--- config.mk ---
export PLATFORM = ihp-sg13g2
export DESIGN_NAME = uart_rx_fifo
export DESIGN_NICKNAME = d
export VERILOG_FILES = /design/src/rtl/uart_rx_fifo.sv
export SDC_FILE = /design/constraint.sdc
export NUM_CORES = 1
export LEC_CHECK = 0
export ABC_AREA = 1
export BUFFER_PORTS_ARGS = -buffer_cell sg13g2_buf_2
export CAP_MARGIN = 20
export CORE_UTILIZATION = 55
export DETAILED_ROUTE_END_ITERATION = 8
export PLACE_DENSITY = 0.8
export SYNTH_ARGS = -nofsm -noshare
export SYNTH_HDL_FRONTEND = slang
export SYNTH_SLANG_ARGS = --single-unit
--- constraint.sdc ---
create_clock -name clk12 -period 1.5 [get_ports clk12]
set_input_delay 0.225 -clock clk12 [delete_from_list [all_inputs] [get_ports clk12]]
set_output_delay 0.225 -clock clk12 [all_outputs]
set_load 0.02 [all_outputs]
--- src/rtl/uart_rx_fifo.sv ---
// -----------------------------------------------------------------------------
// uart_rx_fifo
//
// Receive buffer between UART_RX and the 68000 bus decode. Bytes from the
// receiver are queued in arrival order. The bus-side data register presents
// the head byte, and rxf_n reports whether a byte is waiting. This lets bursts
// arriving at 115200 baud survive while the CPU is busy.
//
// Optional feature macro: RX_FIFO_OVERRUN_EN
//   When defined, the ports clr_overrun/overrun are added. overrun is a sticky
//   drop flag. When undefined, dropped bytes are silent.
//
// Parameters
//   DEPTH_LOG2   log2 of FIFO depth (default 4 -> 16 entries), 1..8
//
// Ports
//   clk12        in   12 MHz system clock, all logic on posedge
//   rst          in   synchronous active-high reset
//   rx_dv        in   1-cycle pulse: rx_byte valid
//   rx_byte      in   received byte
//   rd_strobe    in   high while a CPU read of the data register is in progress
//   clr_overrun  in   (RX_FIFO_OVERRUN_EN) clear the sticky overrun flag
//   overrun      out  (RX_FIFO_OVERRUN_EN) sticky flag, set on every dropped byte
//   rd_data      out  head byte, registered
//   rxf_n        out  0 = at least one byte queued
//   level        out  number of queued bytes, 0..2**DEPTH_LOG2
// -----------------------------------------------------------------------------
module uart_rx_fifo #(
  parameter int DEPTH_LOG2 = 4
) (
  input  logic                clk12,
  input  logic                rst,
  input  logic                rx_dv,
  input  logic [7:0]          rx_byte,
  input  logic                rd_strobe,
`ifdef RX_FIFO_OVERRUN_EN
  input  logic                clr_overrun,
  output logic                overrun,
`endif
  output logic [7:0]          rd_data,
  output logic                rxf_n,
  output logic [DEPTH_LOG2:0] level
);

  localparam int                  DEPTH      = 1 << DEPTH_LOG2;
  localparam logic [DEPTH_LOG2:0] FULL_LEVEL = DEPTH[DEPTH_LOG2:0];
  localparam logic [DEPTH_LOG2:0] LVL_ZERO   = (DEPTH_LOG2+1)'(32'd0);
  localparam logic [DEPTH_LOG2:0] LVL_ONE    = (DEPTH_LOG2+1)'(32'd1);
  localparam logic [DEPTH_LOG2-1:0] PTR_ZERO = DEPTH_LOG2'(32'd0);
  localparam logic [DEPTH_LOG2-1:0] PTR_ONE  = DEPTH_LOG2'(32'd1);

  logic [7:0]            r_mem [DEPTH];
  logic [DEPTH_LOG2-1:0] r_wr_ptr;
  logic [DEPTH_LOG2-1:0] r_rd_ptr;
  logic [DEPTH_LOG2:0]   r_level;
  logic [7:0]            r_rd_data;
  logic                  r_rxf_n;
  logic                  r_strobe_d;

  logic                  w_full;
  logic                  w_pop;
  logic                  w_push;
  logic                  w_head_from_push;
  logic [DEPTH_LOG2:0]   w_level_nxt;
  logic [DEPTH_LOG2-1:0] w_rd_ptr_nxt;
  logic [7:0]            w_rd_data_nxt;

  // Push/pop decisions, next level and next presented head byte.
  always_comb begin
    w_full           = (r_level == FULL_LEVEL);
    // Pop only on the strobe's falling edge, so one bus access pops once and
    // rd_data holds still while the strobe is high.
    w_pop            = r_strobe_d & ~rd_strobe & (r_level != LVL_ZERO);
    // A simultaneous pop frees a slot, so a push at full is still accepted.
    w_push           = rx_dv & (~w_full | w_pop);
    w_level_nxt      = r_level;
    w_rd_ptr_nxt     = r_rd_ptr;
    w_head_from_push = 1'b0;
    w_rd_data_nxt    = r_rd_data;

    if (w_push && !w_pop) begin
      w_level_nxt = r_level + LVL_ONE;
    end else if (w_pop && !w_push) begin
      w_level_nxt = r_level - LVL_ONE;
    end else begin
      w_level_nxt = r_level;
    end

    if (w_pop) begin
      w_rd_ptr_nxt = r_rd_ptr + PTR_ONE;
    end else begin
      w_rd_ptr_nxt = r_rd_ptr;
    end

    // The byte being pushed becomes the head when nothing else remains queued;
    // it is not in memory yet, so it is forwarded straight from the input.
    w_head_from_push = w_push &&
                       ((r_level == LVL_ZERO) || (w_pop && (r_level == LVL_ONE)));

    if (w_level_nxt == LVL_ZERO) begin
      w_rd_data_nxt = r_rd_data;
    end else if (w_head_from_push) begin
      w_rd_data_nxt = rx_byte;
    end else begin
      w_rd_data_nxt = r_mem[w_rd_ptr_nxt];
    end
  end

  // Storage array. It is not cleared by reset, and a push is blocked during reset.
  always_ff @(posedge clk12) begin
    if (w_push && !rst) begin
      r_mem[r_wr_ptr] <= rx_byte;
    end
  end

  // Pointers, level, strobe history and registered bus-side outputs.
  always_ff @(posedge clk12) begin
    if (rst) begin
      r_wr_ptr   <= PTR_ZERO;
      r_rd_ptr   <= PTR_ZERO;
      r_level    <= LVL_ZERO;
      r_rd_data  <= 8'h00;
      r_rxf_n    <= 1'b1;
      r_strobe_d <= 1'b0;
    end else begin
      if (w_push) begin
        r_wr_ptr <= r_wr_ptr + PTR_ONE;
      end
      r_rd_ptr   <= w_rd_ptr_nxt;
      r_level    <= w_level_nxt;
      r_rd_data  <= w_rd_data_nxt;
      r_rxf_n    <= (w_level_nxt == LVL_ZERO);
      r_strobe_d <= rd_strobe;
    end
  end

`ifdef RX_FIFO_OVERRUN_EN
  logic r_overrun;
  logic w_drop;

  // A byte is dropped when it arrives but cannot be accepted.
  always_comb begin
    w_drop = rx_dv & ~w_push;
  end

  // Sticky overrun flag. A drop in the same cycle as a clear takes priority.
  always_ff @(posedge clk12) begin
    if (rst) begin
      r_overrun <= 1'b0;
    end else if (w_drop) begin
      r_overrun <= 1'b1;
    end else if (clr_overrun) begin
      r_overrun <= 1'b0;
    end else begin
      r_overrun <= r_overrun;
    end
  end

  assign overrun = r_overrun;
`endif

  assign rd_data = r_rd_data;
  assign rxf_n   = r_rxf_n;
  assign level   = r_level;

endmodule

[Word-level counts from Yosys, hierarchy flattened]
Memory sizes are Yosys's and may differ from the RTL's.
Cells that the tools add are included.
Word-level totals
  register bits: 23
  bits in writable memories: 128
  input bits: 12
  output and inout bits: 14
  logic and storage cells: 37
  memories: 1
Operators by class
  add/subtract/negate cells: 4
  eq/ne operators: 2
  mux-type cells: 6
  bitwise gates (word level): 6
  reductions and logical operators: 12
Memory list
  r_mem: words 16, bits a word 8, rd ports 1, clocked after memory_dff 0, write ports 1, RTL line 52  | logic [7:0] r_mem [DEPTH];
Operator list (count)
  $logic_not 5->1: 2
  $mux 5: 2
  $add 4x1->4 const B: 2
  $mux 8: 1
  $add 5x1->5 const B: 1
  $eq 5x1->1 const B: 1
  $eq 5x5->1 const B: 1
  $logic_and 1x1->1: 5
  $reduce_bool 5->1: 1
  $sub 5x1->5 const B: 1
  $mux 4: 1
  $and 1x1->1: 3
  $logic_not 1->1: 3
  $mux 1: 2
  $not 1->1: 2
  $logic_or 1x1->1: 1
  $or 1x1->1: 1

[Depth between registers and ports, before layout]
Gate-level depths: netlist of the first run.
  depth in word-level cells: 10
  mapped depth: 16
  mapped depth without buffers: 14

[Worst setup path before layout of the first run]
Ideal clock, no wire load.
  kind: register to register
  start: reg r_level[0], in the netlist level[0]
  end: reg r_rd_data[4], in the netlist rd_data[4]
  setup time: 0.119 ns
  arrival: 1.343 ns
  data required time: 1.381 ns
  slack: 0.038 ns
  cell stages (with the launch flop): 17
  path buffers: 3
  period minus slack after synthesis: 1.462 ns
  cells stage by stage: dfrbpq_1 > nor2_2 > nand3_1 > nand3_1 > nor2_1 > nand2_1 > buf_8 > nand2_2 > buf_8 > buf_8 > nand2b_1 > nand3_1 > nand3_1 > nand3_1 > nand2_1 > nand2_1 > nand2_1
On the way
  longest elaborated chain between the ends: 9
  elaborated cells between the ends (all ways): 23
  those cells by class: add/sub (2); eq/ne (2); mux (4); bitwise (4); reduce/logical (10); memory (1)
RTL lines
  from (decl): RTL line 55  | logic [DEPTH_LOG2:0] r_level;
  from (signal assigned): RTL line 130  | r_level <= w_level_nxt;
  $reduce_bool 5->1 / $eq 5x5->1 (equally long branches): RTL line 73, 70
  $and 1x1->1 / $not 1->1 (equally long branches): RTL line 73, 75
  $or 1x1->1: RTL line 75  | w_push = rx_dv & (~w_full | w_pop);
  $and 1x1->1: RTL line 75
  $logic_not 1->1: RTL line 83  | end else if (w_pop && !w_push) begin
  $logic_and 1x1->1: RTL line 83
  $mux 5: RTL line 83
  $mux 5: RTL line 81  | if (w_push && !w_pop) begin
  $logic_not 5->1: RTL line 100  | if (w_level_nxt == LVL_ZERO) begin
  to (signal assigned): RTL line 131  | r_rd_data <= w_rd_data_nxt;
  to (decl): RTL line 56  | logic [7:0] r_rd_data;
Parallel ways exist; a longest one is shown, timed or not.
A chain may end at the register's enable or synchronous reset.

[Worst setup path in the final report of the first run]
Ends and elaborated chain as after synthesis.

==> run metrics, run 1 <==
Worst EP arrival=2080 ps; GPL Wtd Cong=0.5025; Final ANT Viol Nets=0; Routed wire per std cell=~28 um; core area=0.02470 sq mm; first-pass GRT wire length=49,920 um; FF-to-FF Start=level[0]$_SDFF_PP0_; grt ovf=0; leading area contributor after synthesis=dfrbpq_1; hold crit path type=input port to register; DRC=0; Max Slew Vio Count=0; HPWL after DPL=roughly 22,000 um; sequential area share after synthesis=0.5277; 1st-pass router iterations=5; H-tree Lvls=5; most common library cells after synthesis=nand2_1, dfrbpq_1, o21ai_1; normalized max-slew margin=0.8848; NumNets Final=1,312; Die W=~190 um; Synth Cell Area=0.01402 sq mm; share of cells above drive strength 1=0.2165; drt first-iter violations=roughly 780; vias=approximately 8,100; Rows=41; Finished Layout Cells=1,307; most frequent cell after synthesis=nand2_1; I/O Buffers=25; final setup fails=80; placed insts=~1,200; Worst Hold Depth=3; total number of yosys warnings=1; fin crit share=1.214; Setup WS pre-CTS=-336.9 ps; Critical Path Start Type=register; post-synth cell types=26; Cell Area, Placed=0.01665 sq mm; Max Clock Skew=~9 ps; Tightest Pin Transition=289.0 ps; Initial Util=0.5676; Clock Latency Late Sink=380 ps; die height=194.6 um; final worst slack=-321.5 ps; RSZ-0062 raised after global routing=true; CP Capture Type=register; Lkg Pwr=roughly 520 nW; Primary FF master, synth=dfrbpq_1; tap cell count=0; initial antenna violation count=0; Synth top area share=0.5277; Setup Crit Path Kind=register to register; critical path launch point=level[0]$_SDFF_PP0_; largest net degree at the start of global routing=17; Final Power=11.87 mW; Worst Reg-to-Reg Cells=16; Max FO, Critical Path=5; CTS Buffer Depth=3; Fmax=about 0.55 GHz; WP data required=1750 ps; Final Hold Fails=0; Root Driver=buf_8; reg-to-reg endpoint=rd_data[4]$_SDFFE_PP0N_; R2R Setup Slk=-320 ps; Avg Cell Area, Syn=15.20 sq um; setup_tns=-4228 ps; worst setup path end=rd_data[4]$_SDFFE_PP0N_; die area=around 0.038 sq mm; Cell Pwr Density=608.9 mW/mm^2; final instance area=0.01949 sq mm; clock sinks=roughly 150; max-fanout violation count=1; Tmin final=1821 ps; violated checks=fanout limit, setup timing; vias per cell=slightly above 6; # IOs=26; Hold WS=97.70 ps; CTS tree=done; vias in the first global route=around 7,300; total wire length=36,890 um; Hold-fix buffers, CTS=0; # diodes=0; Post-Syn Instances=922; Total Routing Usage GR=0.1132; Max-Cap Viols=0; largest cells by area after synthesis=dfrbpq_1, nand2_1, o21ai_1, nand3_1, nand2b_1; maximum VDD drop=13.47 mV; clock slew at reported path FFs=30 ps; Synth-to-Final Area Change=39.02%; CTS Buf Count=49; status=finished with violations; FF+latch count, synth=151; final core occ=0.7891
==> what timing repair did <==
item | CTS | global route
hold endpoints to repair | 0 | 0
setup buffers | 11 | 32
pin swaps | 21 | 40
setup endpoints to repair | 40 | 136
resized for setup | 35 | 122
==> layout make-up <==
cell class / count / area (sq um)
fillers: 824 / 5209
flip-flops and latches: 151 / 7403
clock buffers: 49 / 1504
inverters: 51 / 301.2
clock inverters: 9 / 48.99
tie cells: 151 / 1096
repair buffers: 243 / 3262
multi-input cells: 653 / 5873
==> logic make-up after synthesis <==
| group | Yosys count | share of synthesized area |
|---|---|---|
| AOI/OAI and AO/OA | 144 | 0.09371 |
| xor gates and xnor gates | 5 | 0.005177 |
| buffers and inverters | 117 | 0.06731 |
| DFF | 151 | 0.5277 |
| other | 1 | 0.0005177 |
| and+or+nand+nor | 504 | 0.3056 |
==> how the worst min path moves through the flow <==
stage	from	to	slack [ps]
3_3_place_gp	r_mem[11][1]$_DFFE_PP_	r_mem[11][1]$_DFFE_PP_	270
3_5_place_dp	r_mem[10][7]$_DFFE_PP_	r_mem[10][7]$_DFFE_PP_	280
5_1_grt	rd_strobe	r_strobe_d$_SDFF_PP0_	70
2_1_floorplan	r_mem[15][4]$_DFFE_PP_	r_mem[15][4]$_DFFE_PP_	270
4_1_cts	rd_strobe	r_strobe_d$_SDFF_PP0_	70
6_report	rd_strobe	r_strobe_d$_SDFF_PP0_	100
==> placed cells by master, fill, tap and decap left out <==
master / synthesis / layout
dfrbpq_2: 0 / 3
nor3_2: 2 / 3
nand3b_1: 20 / 20
nand2b_1: 75 / 75
inv_4: 0 / 3
nand2_1: 201 / 155
tiehi: 1 / 151
nand3_1: 132 / 132
a21oi_1: 6 / 6
xor2_1: 1 / 1
a22oi_1: 1 / 1
nor2_2: 6 / 10
buf_16: 0 / 24
nor3_1: 9 / 8
nor2b_1: 13 / 9
buf_2: 21 / 55
inv_2: 3 / 4
buf_8: 7 / 88
nand2_2: 13 / 59
dfrbpq_1: 151 / 148
buf_4: 4 / 27
buf_1: 34 / 98
a21oi_2: 1 / 1
nor2b_2: 2 / 6
nor2_1: 30 / 26
inv_1: 48 / 53
nand4_1: 1 / 1
xnor2_1: 4 / 4
o21ai_1: 136 / 136
==> power breakdown <==
group | switching [mW] | total [mW] | internal [mW]
clock network | 1.47 | 4.65 | 3.18
registers | 0.152 | 6.06 | 5.91
logic | 0.686 | 1.15 | 0.468
total | 2.31 | 11.9 | 9.56
==> flip-flops by register name, indices dropped and copies added, names as in the netlist <==
name / flops
level: 5
r_mem: 128
r_rd_ptr: 4
r_strobe_d: 1
r_wr_ptr: 4
rd_data: 8
rxf_n: 1
==> layer usage <==
| metal | track usage | wire length (um) | vias to the layer above |
|---|---|---|---|
| Metal5 | 0 | 173 | - |
| Metal4 | 0.007415 | 3911 | 22 |
| Metal3 | 0.1757 | 15370 | 542 |
| Metal2 | 0.2821 | 17430 | 3743 |
| Metal1 | - | - | 3757 |
==> worst max-delay path, cell delays in order, from the launching register on <==
cell	delay, ps
dfrbpq_1	190
nor2_2	40
nand3_1	60
buf_2	100
nand3_1	200
nor2_2	120
nand2_2	90
nand2_2	100
buf_8	100
buf_2	110
nand3_1	110
nand3_1	90
nand2_1	120
a21oi_1	100
nand2_1	80
nand2_1	40
nand2_1	40
Note: power is estimated with default switching activity, not from simulation.
==> run 2: changes to the inputs <==
--- a/config.mk
+++ b/config.mk
@@ -14,3 +14,4 @@
 export SYNTH_ARGS = -nofsm -noshare
 export SYNTH_HDL_FRONTEND = slang
 export SYNTH_SLANG_ARGS = --single-unit
+export TNS_END_PERCENT = 20
==> run metrics, run 2 (synthesized netlist as in run 1, its figures left out) <==
status=finished with violations; violated checks=fanout limit, setup timing; initial antenna violation count=0; GPL Wtd Cong=0.5025; I/O Buffers=25; tap cell count=0; first-pass GRT wire length=roughly 49,000 um; Hold WS=96.75 ps; HP Start=rd_strobe; setup_tns=-2577 ps; Die W=slightly below 200 um; grt ovf=0; max-fanout violation count=1; Worst Hold Depth=3; final core occ=0.7728; CTS Buffer Depth=3; Tmin final=1779 ps; Max-Cap Viols=0; commonest non-fill, non-tap cells in the layout=nand2_1, tiehi, dfrbpq_1, o21ai_1, nand3_1; Worst EP arrival=2030 ps; Final ANT Viol Nets=0; placed insts=1,215; total wire length=~36,000 um; Synth-to-Final Area Change=36.15%; Max FO, Critical Path=6; share of cells above drive strength 1=0.2076; Hold-fix buffers, CTS=0; Total Routing Usage GR=0.1125; Tightest Pin Transition=287.2 ps; Root Driver=buf_8; Slowest-stage cell, CP=dfrbpq_2; Clock Latency Late Sink=380 ps; largest net degree at the start of global routing=17; NumNets Final=1,301; Routed wire per std cell=27.43 um; crit-path max cell delay=180 ps; most frequent CP cell=nand2_1; clock sinks=151; FF-to-FF Start=level[3]$_SDFF_PP0_; DRC=0; CTS tree=done; Fmax=approximately 0.56 GHz; clock slew at reported path FFs=30 ps; Final Power=11.83 mW; drt first-iter violations=611; HPWL after DPL=about 22,000 um; hold crit path type=input port to register; core area=0.02470 sq mm; critical path launch point=level[3]$_SDFF_PP0_; Metal2 WL=around 17,000 um; CP Capture Type=register; R2R Setup Slk=-280 ps; Top reg by flops=r_mem; Metal4 wire length=3783 um; CTS Buf Count=49; Max Clock Skew=between 10 and 15 ps; Metal3 wire len=between 10,000 and 15,000 um; Critical Path Start Type=register; Initial Util=0.5676; vias in the first global route=between 7,000 and 8,000; 1st-pass router iterations=5; # diodes=0; Max Slew Vio Count=0; final setup fails=55; Setup Crit Path Kind=register to register; H-tree Lvls=5; Worst Reg-to-Reg Cells=17; Filler cells=a little over 900; reg-to-reg endpoint=rd_data[5]$_SDFFE_PP0N_; maximum VDD drop=roughly 13 mV; Finished Layout Cells=1,296; fin crit share=1.186; Rows=41; # IOs=26; Final Hold Fails=0; WP data required=1750 ps; most common cell after layout, fill and taps aside=nand2_1; Cell Pwr Density=619.6 mW/mm^2; die height=between 150 and 200 um; worst path cell trace=nor2_2 > nand3_1 > buf_1 > nand4_1 > buf_2 > nand2_2 > nand2_2 > buf_8 > buf_8 > nand3_1 > nand3_1 > nand2_1 > nor2b_1 > nor2b_1 > nand2_1 > nand2_1 > nand2_1; die area=0.03789 sq mm; vias=7,954; Lkg Pwr=about 530 nW; max reg flops=128; RSZ-0062 raised after global routing=true; final worst slack=-279.1 ps; worst setup path end=rd_data[5]$_SDFFE_PP0N_; normalized max-slew margin=0.8854; vias per cell=6.137
## run 2: timing repair
action                     4_1_cts  5_1_grt
setup buffers                    7       20
setup endpoints to repair       40      138
gates resized for setup         32       90
pin swaps                       18       43
## run 2: report_power, final
part / switching (mW) / internal, mW
registers: 0.145 / 5.91
logic: 0.675 / 0.458
clock network: 1.46 / 3.18
total: 2.28 / 9.55
## run 2: how the worst min path moves through the flow
stage | endpoint | slack (ps)
after floorplan | r_mem[15][4]$_DFFE_PP_ | 270
after global placement | r_mem[11][1]$_DFFE_PP_ | 270
after detailed placement | r_mem[10][7]$_DFFE_PP_ | 280
after CTS | r_strobe_d$_SDFF_PP0_ | 70
after global routing | r_strobe_d$_SDFF_PP0_ | 70
final | r_strobe_d$_SDFF_PP0_ | 100
## run 2: cell type report
type	count	area, sq um	share of cell area
timing repair buffer	232	2899	0.1519
tie	151	1096	0.05742
sequential	151	7403	0.3879
inverter	51	297.6	0.01559
clock inverter	9	48.99	0.002567
clock buffer	49	1504	0.07881
multi-input combinational	653	5837	0.3058
## run 2: critical path, delay by kind of cell, from the launching register on
kind / cells / cell delay (ps)
buf+inv: 4 / 390
flops: 1 / 180
simple gates: 13 / 1070
## run 2: metal layers
layer	vias up	GRT usage	share of wire
Metal1	3741	-	-
Metal2	3609	0.2827	0.48
Metal3	567	0.1738	0.40
Metal4	37	0.006257	0.11
Metal5	-	0	0.0072
## run 2: per-stage QoR
step | setup slack [ps] | instance area [sq um]
after floorplan | 38.43 | 15110
after global placement | -148.3 | 16640
after detailed placement | -336.9 | 16650
after CTS | -143.1 | 18450
after global routing | -366.9 | 19090
final | -279.1 | 19090
==> run 3: changes to the inputs <==
--- a/config.mk
+++ b/config.mk
@@ -10,7 +10,7 @@
 export CAP_MARGIN = 20
 export CORE_UTILIZATION = 55
 export DETAILED_ROUTE_END_ITERATION = 8
-export PLACE_DENSITY = 0.8
+export PLACE_DENSITY = 0.88
 export SYNTH_ARGS = -nofsm -noshare
 export SYNTH_HDL_FRONTEND = slang
 export SYNTH_SLANG_ARGS = --single-unit
==> run metrics, run 3 (synthesized netlist as in run 1, its figures left out) <==
HPWL after DPL=approximately 21,000 um; clock sinks=around 150; # diodes=0; NumNets Final=1,280; die height=194.6 um; Top reg by flops=r_mem; Clock Latency Late Sink=approximately 370 ps; Synth-to-Final Area Change=30.35%; Cell Pwr Density=642.6 mW/mm^2; 1st-pass router iterations=5; maximum VDD drop=10.30 mV; Finished Layout Cells=1,275; CP bufs+invs=2; share of cells above drive strength 1=0.1561; placed insts=1,200; tap cell count=0; max-fanout violation count=1; global route hottest layer=Metal2; Max Clock Skew=8.125 ps; Total Routing Usage GR=0.1087; violated checks=fanout limit, setup timing; Filler cells=897; commonest non-fill, non-tap cells in the layout=nand2_1, tiehi, dfrbpq_1, o21ai_1, nand3_1; worst path cell trace=nor2_2 > nand3_1 > nand4_1 > buf_4 > xnor2_1 > buf_2 > nand3_1 > nand3_1 > nand2_1 > nor2b_2 > nor2b_2 > nand2_2 > nand2_2 > nand2_2; clock slew at reported path FFs=30 ps; Final Hold Fails=0; final core occ=0.7399; fin crit share=1.077; status=finished with violations; vias=7,743; Root Driver=buf_8; drt first-iter violations=between 600 and 700; final worst slack=-115.0 ps; Tightest Pin Transition=roughly 330 ps; vias per cell=~6.1; grt ovf=0; Fmax=0.6192 GHz; Critical Path Start Type=register; most common cell after layout, fill and taps aside=nand2_1; Die W=roughly 200 um; cell family with most CP delay=simple AND/OR/NAND/NOR gates; vias in the first global route=7,216; die area=0.03789 sq mm; normalized max-slew margin=0.8686; CTS Buffer Depth=3; Rows=41; initial antenna violation count=0; Initial Util=0.5676; Hold WS=46.42 ps; Tmin final=around 1600 ps; final instance area=between 0.015 and 0.02 sq mm; hold crit path type=input port to register; Setup Crit Path Kind=register to register; CTS Buf Count=between 40 and 50; CTS tree=done; Max Slew Vio Count=0; # IOs=26; Worst EP arrival=about 1900 ps; Max-Cap Viols=0; GRT Metal3 Usage=0.1626; core area=0.02470 sq mm; CP Capture Type=register; GPL Wtd Cong=0.5016; crit-path max cell delay=roughly 180 ps; H-tree Lvls=5; DRC=0; Metal2 Use GR=0.2806; Slowest-stage cell, CP=dfrbpq_1; Hold-fix buffers, CTS=0; Max FO, Critical Path=6; WP data required=1750 ps; Lkg Pwr=572.1 nW; I/O Buffers=25; Routed wire per std cell=25.36 um; Cell Area, Placed=0.01638 sq mm; max reg flops=128; final setup fails=between 40 and 50; RSZ-0062 raised after global routing=true; GR Util Metal4=0.005445; first-pass GRT wire length=48,530 um; total wire length=between 30,000 and 40,000 um; largest net degree at the start of global routing=17; Final ANT Viol Nets=0
## run 3: cell types whose count changed in the layout (fill, tap and decap cells not counted), moves of 5 or more
cell     previous run  this run
nand2_1           164       195
buf_2              63        55
buf_4              37        28
buf_8              70        53
nand2_2            50        19
buf_1              89       107
buf_16             22        17
## run 3: final timing paths
| check | from | endpoint | slack, ps | cells after the start |
|---|---|---|---|---|
| worst max register to register | level[3]$_SDFF_PP0_ | rd_data[5]$_SDFFE_PP0N_ | -110 | 14 |
| worst min register to register | r_mem[13][6]$_DFFE_PP_ | r_mem[13][6]$_DFFE_PP_ | 290 | 2 |
| worst max-delay path | level[3]$_SDFF_PP0_ | rd_data[5]$_SDFFE_PP0N_ | -110 | 14 |
| worst min-delay path | rd_strobe | r_strobe_d$_SDFF_PP0_ | 50 | 2 |
## run 3: layer usage
layer	wire (um)	vias up	part of all wire
Metal5	77	-	0.0024
Metal4	2943	14	0.091
Metal2	15890	3570	0.49
Metal3	13420	462	0.42
Metal1	-	3697	-
## run 3: what timing repair did
action                                 in CTS  in global routing
setup buffers                               8                  9
resized for setup                          28                 22
endpoints found under the hold margin       0                  0
pin swaps                                  17                 20
setup endpoints to repair                  23                116
## run 3: worst register-to-register path, stage delays in order, from the launching register on
cell and delay [ps]:
dfrbpq_1 180, nor2_2 70, nand3_1 130, nand4_1 90
buf_4 110, xnor2_1 170, buf_2 170, nand3_1 160
nand3_1 80, nand2_1 70, nor2b_2 80, nor2b_2 60
nand2_2 50, nand2_2 60, nand2_2 30
## run 3: metrics by stage
stage	power, mW	setup TNS, ps	setup WS [ps]
6_report	11.74	-1729	-115.0
5_1_grt	12.04	-8979	-202.0
4_1_cts	11.65	-459.2	-67.66
2_1_floorplan	6.648	0	38.43
3_3_place_gp	6.981	-933.0	-134.6
3_5_place_dp	7.026	-3001	-205.1
## run 3: cell type report
cell class                      count  area (sq um)  area share
Clock buffer                       49          1504     0.08232
Multi-Input combinational cell    653          5737      0.3140
Sequential cell                   151          7401      0.4050
Timing Repair Buffer              211          2199      0.1203
Clock inverter                      9         48.99    0.002681
Inverter                           51         286.7     0.01569
Tie cell                          151          1096     0.05997
## run 3: power by group
part	internal (mW)	switching (mW)
Clock	3.18	1.44
Sequential	5.91	0.132
Combinational	0.427	0.649
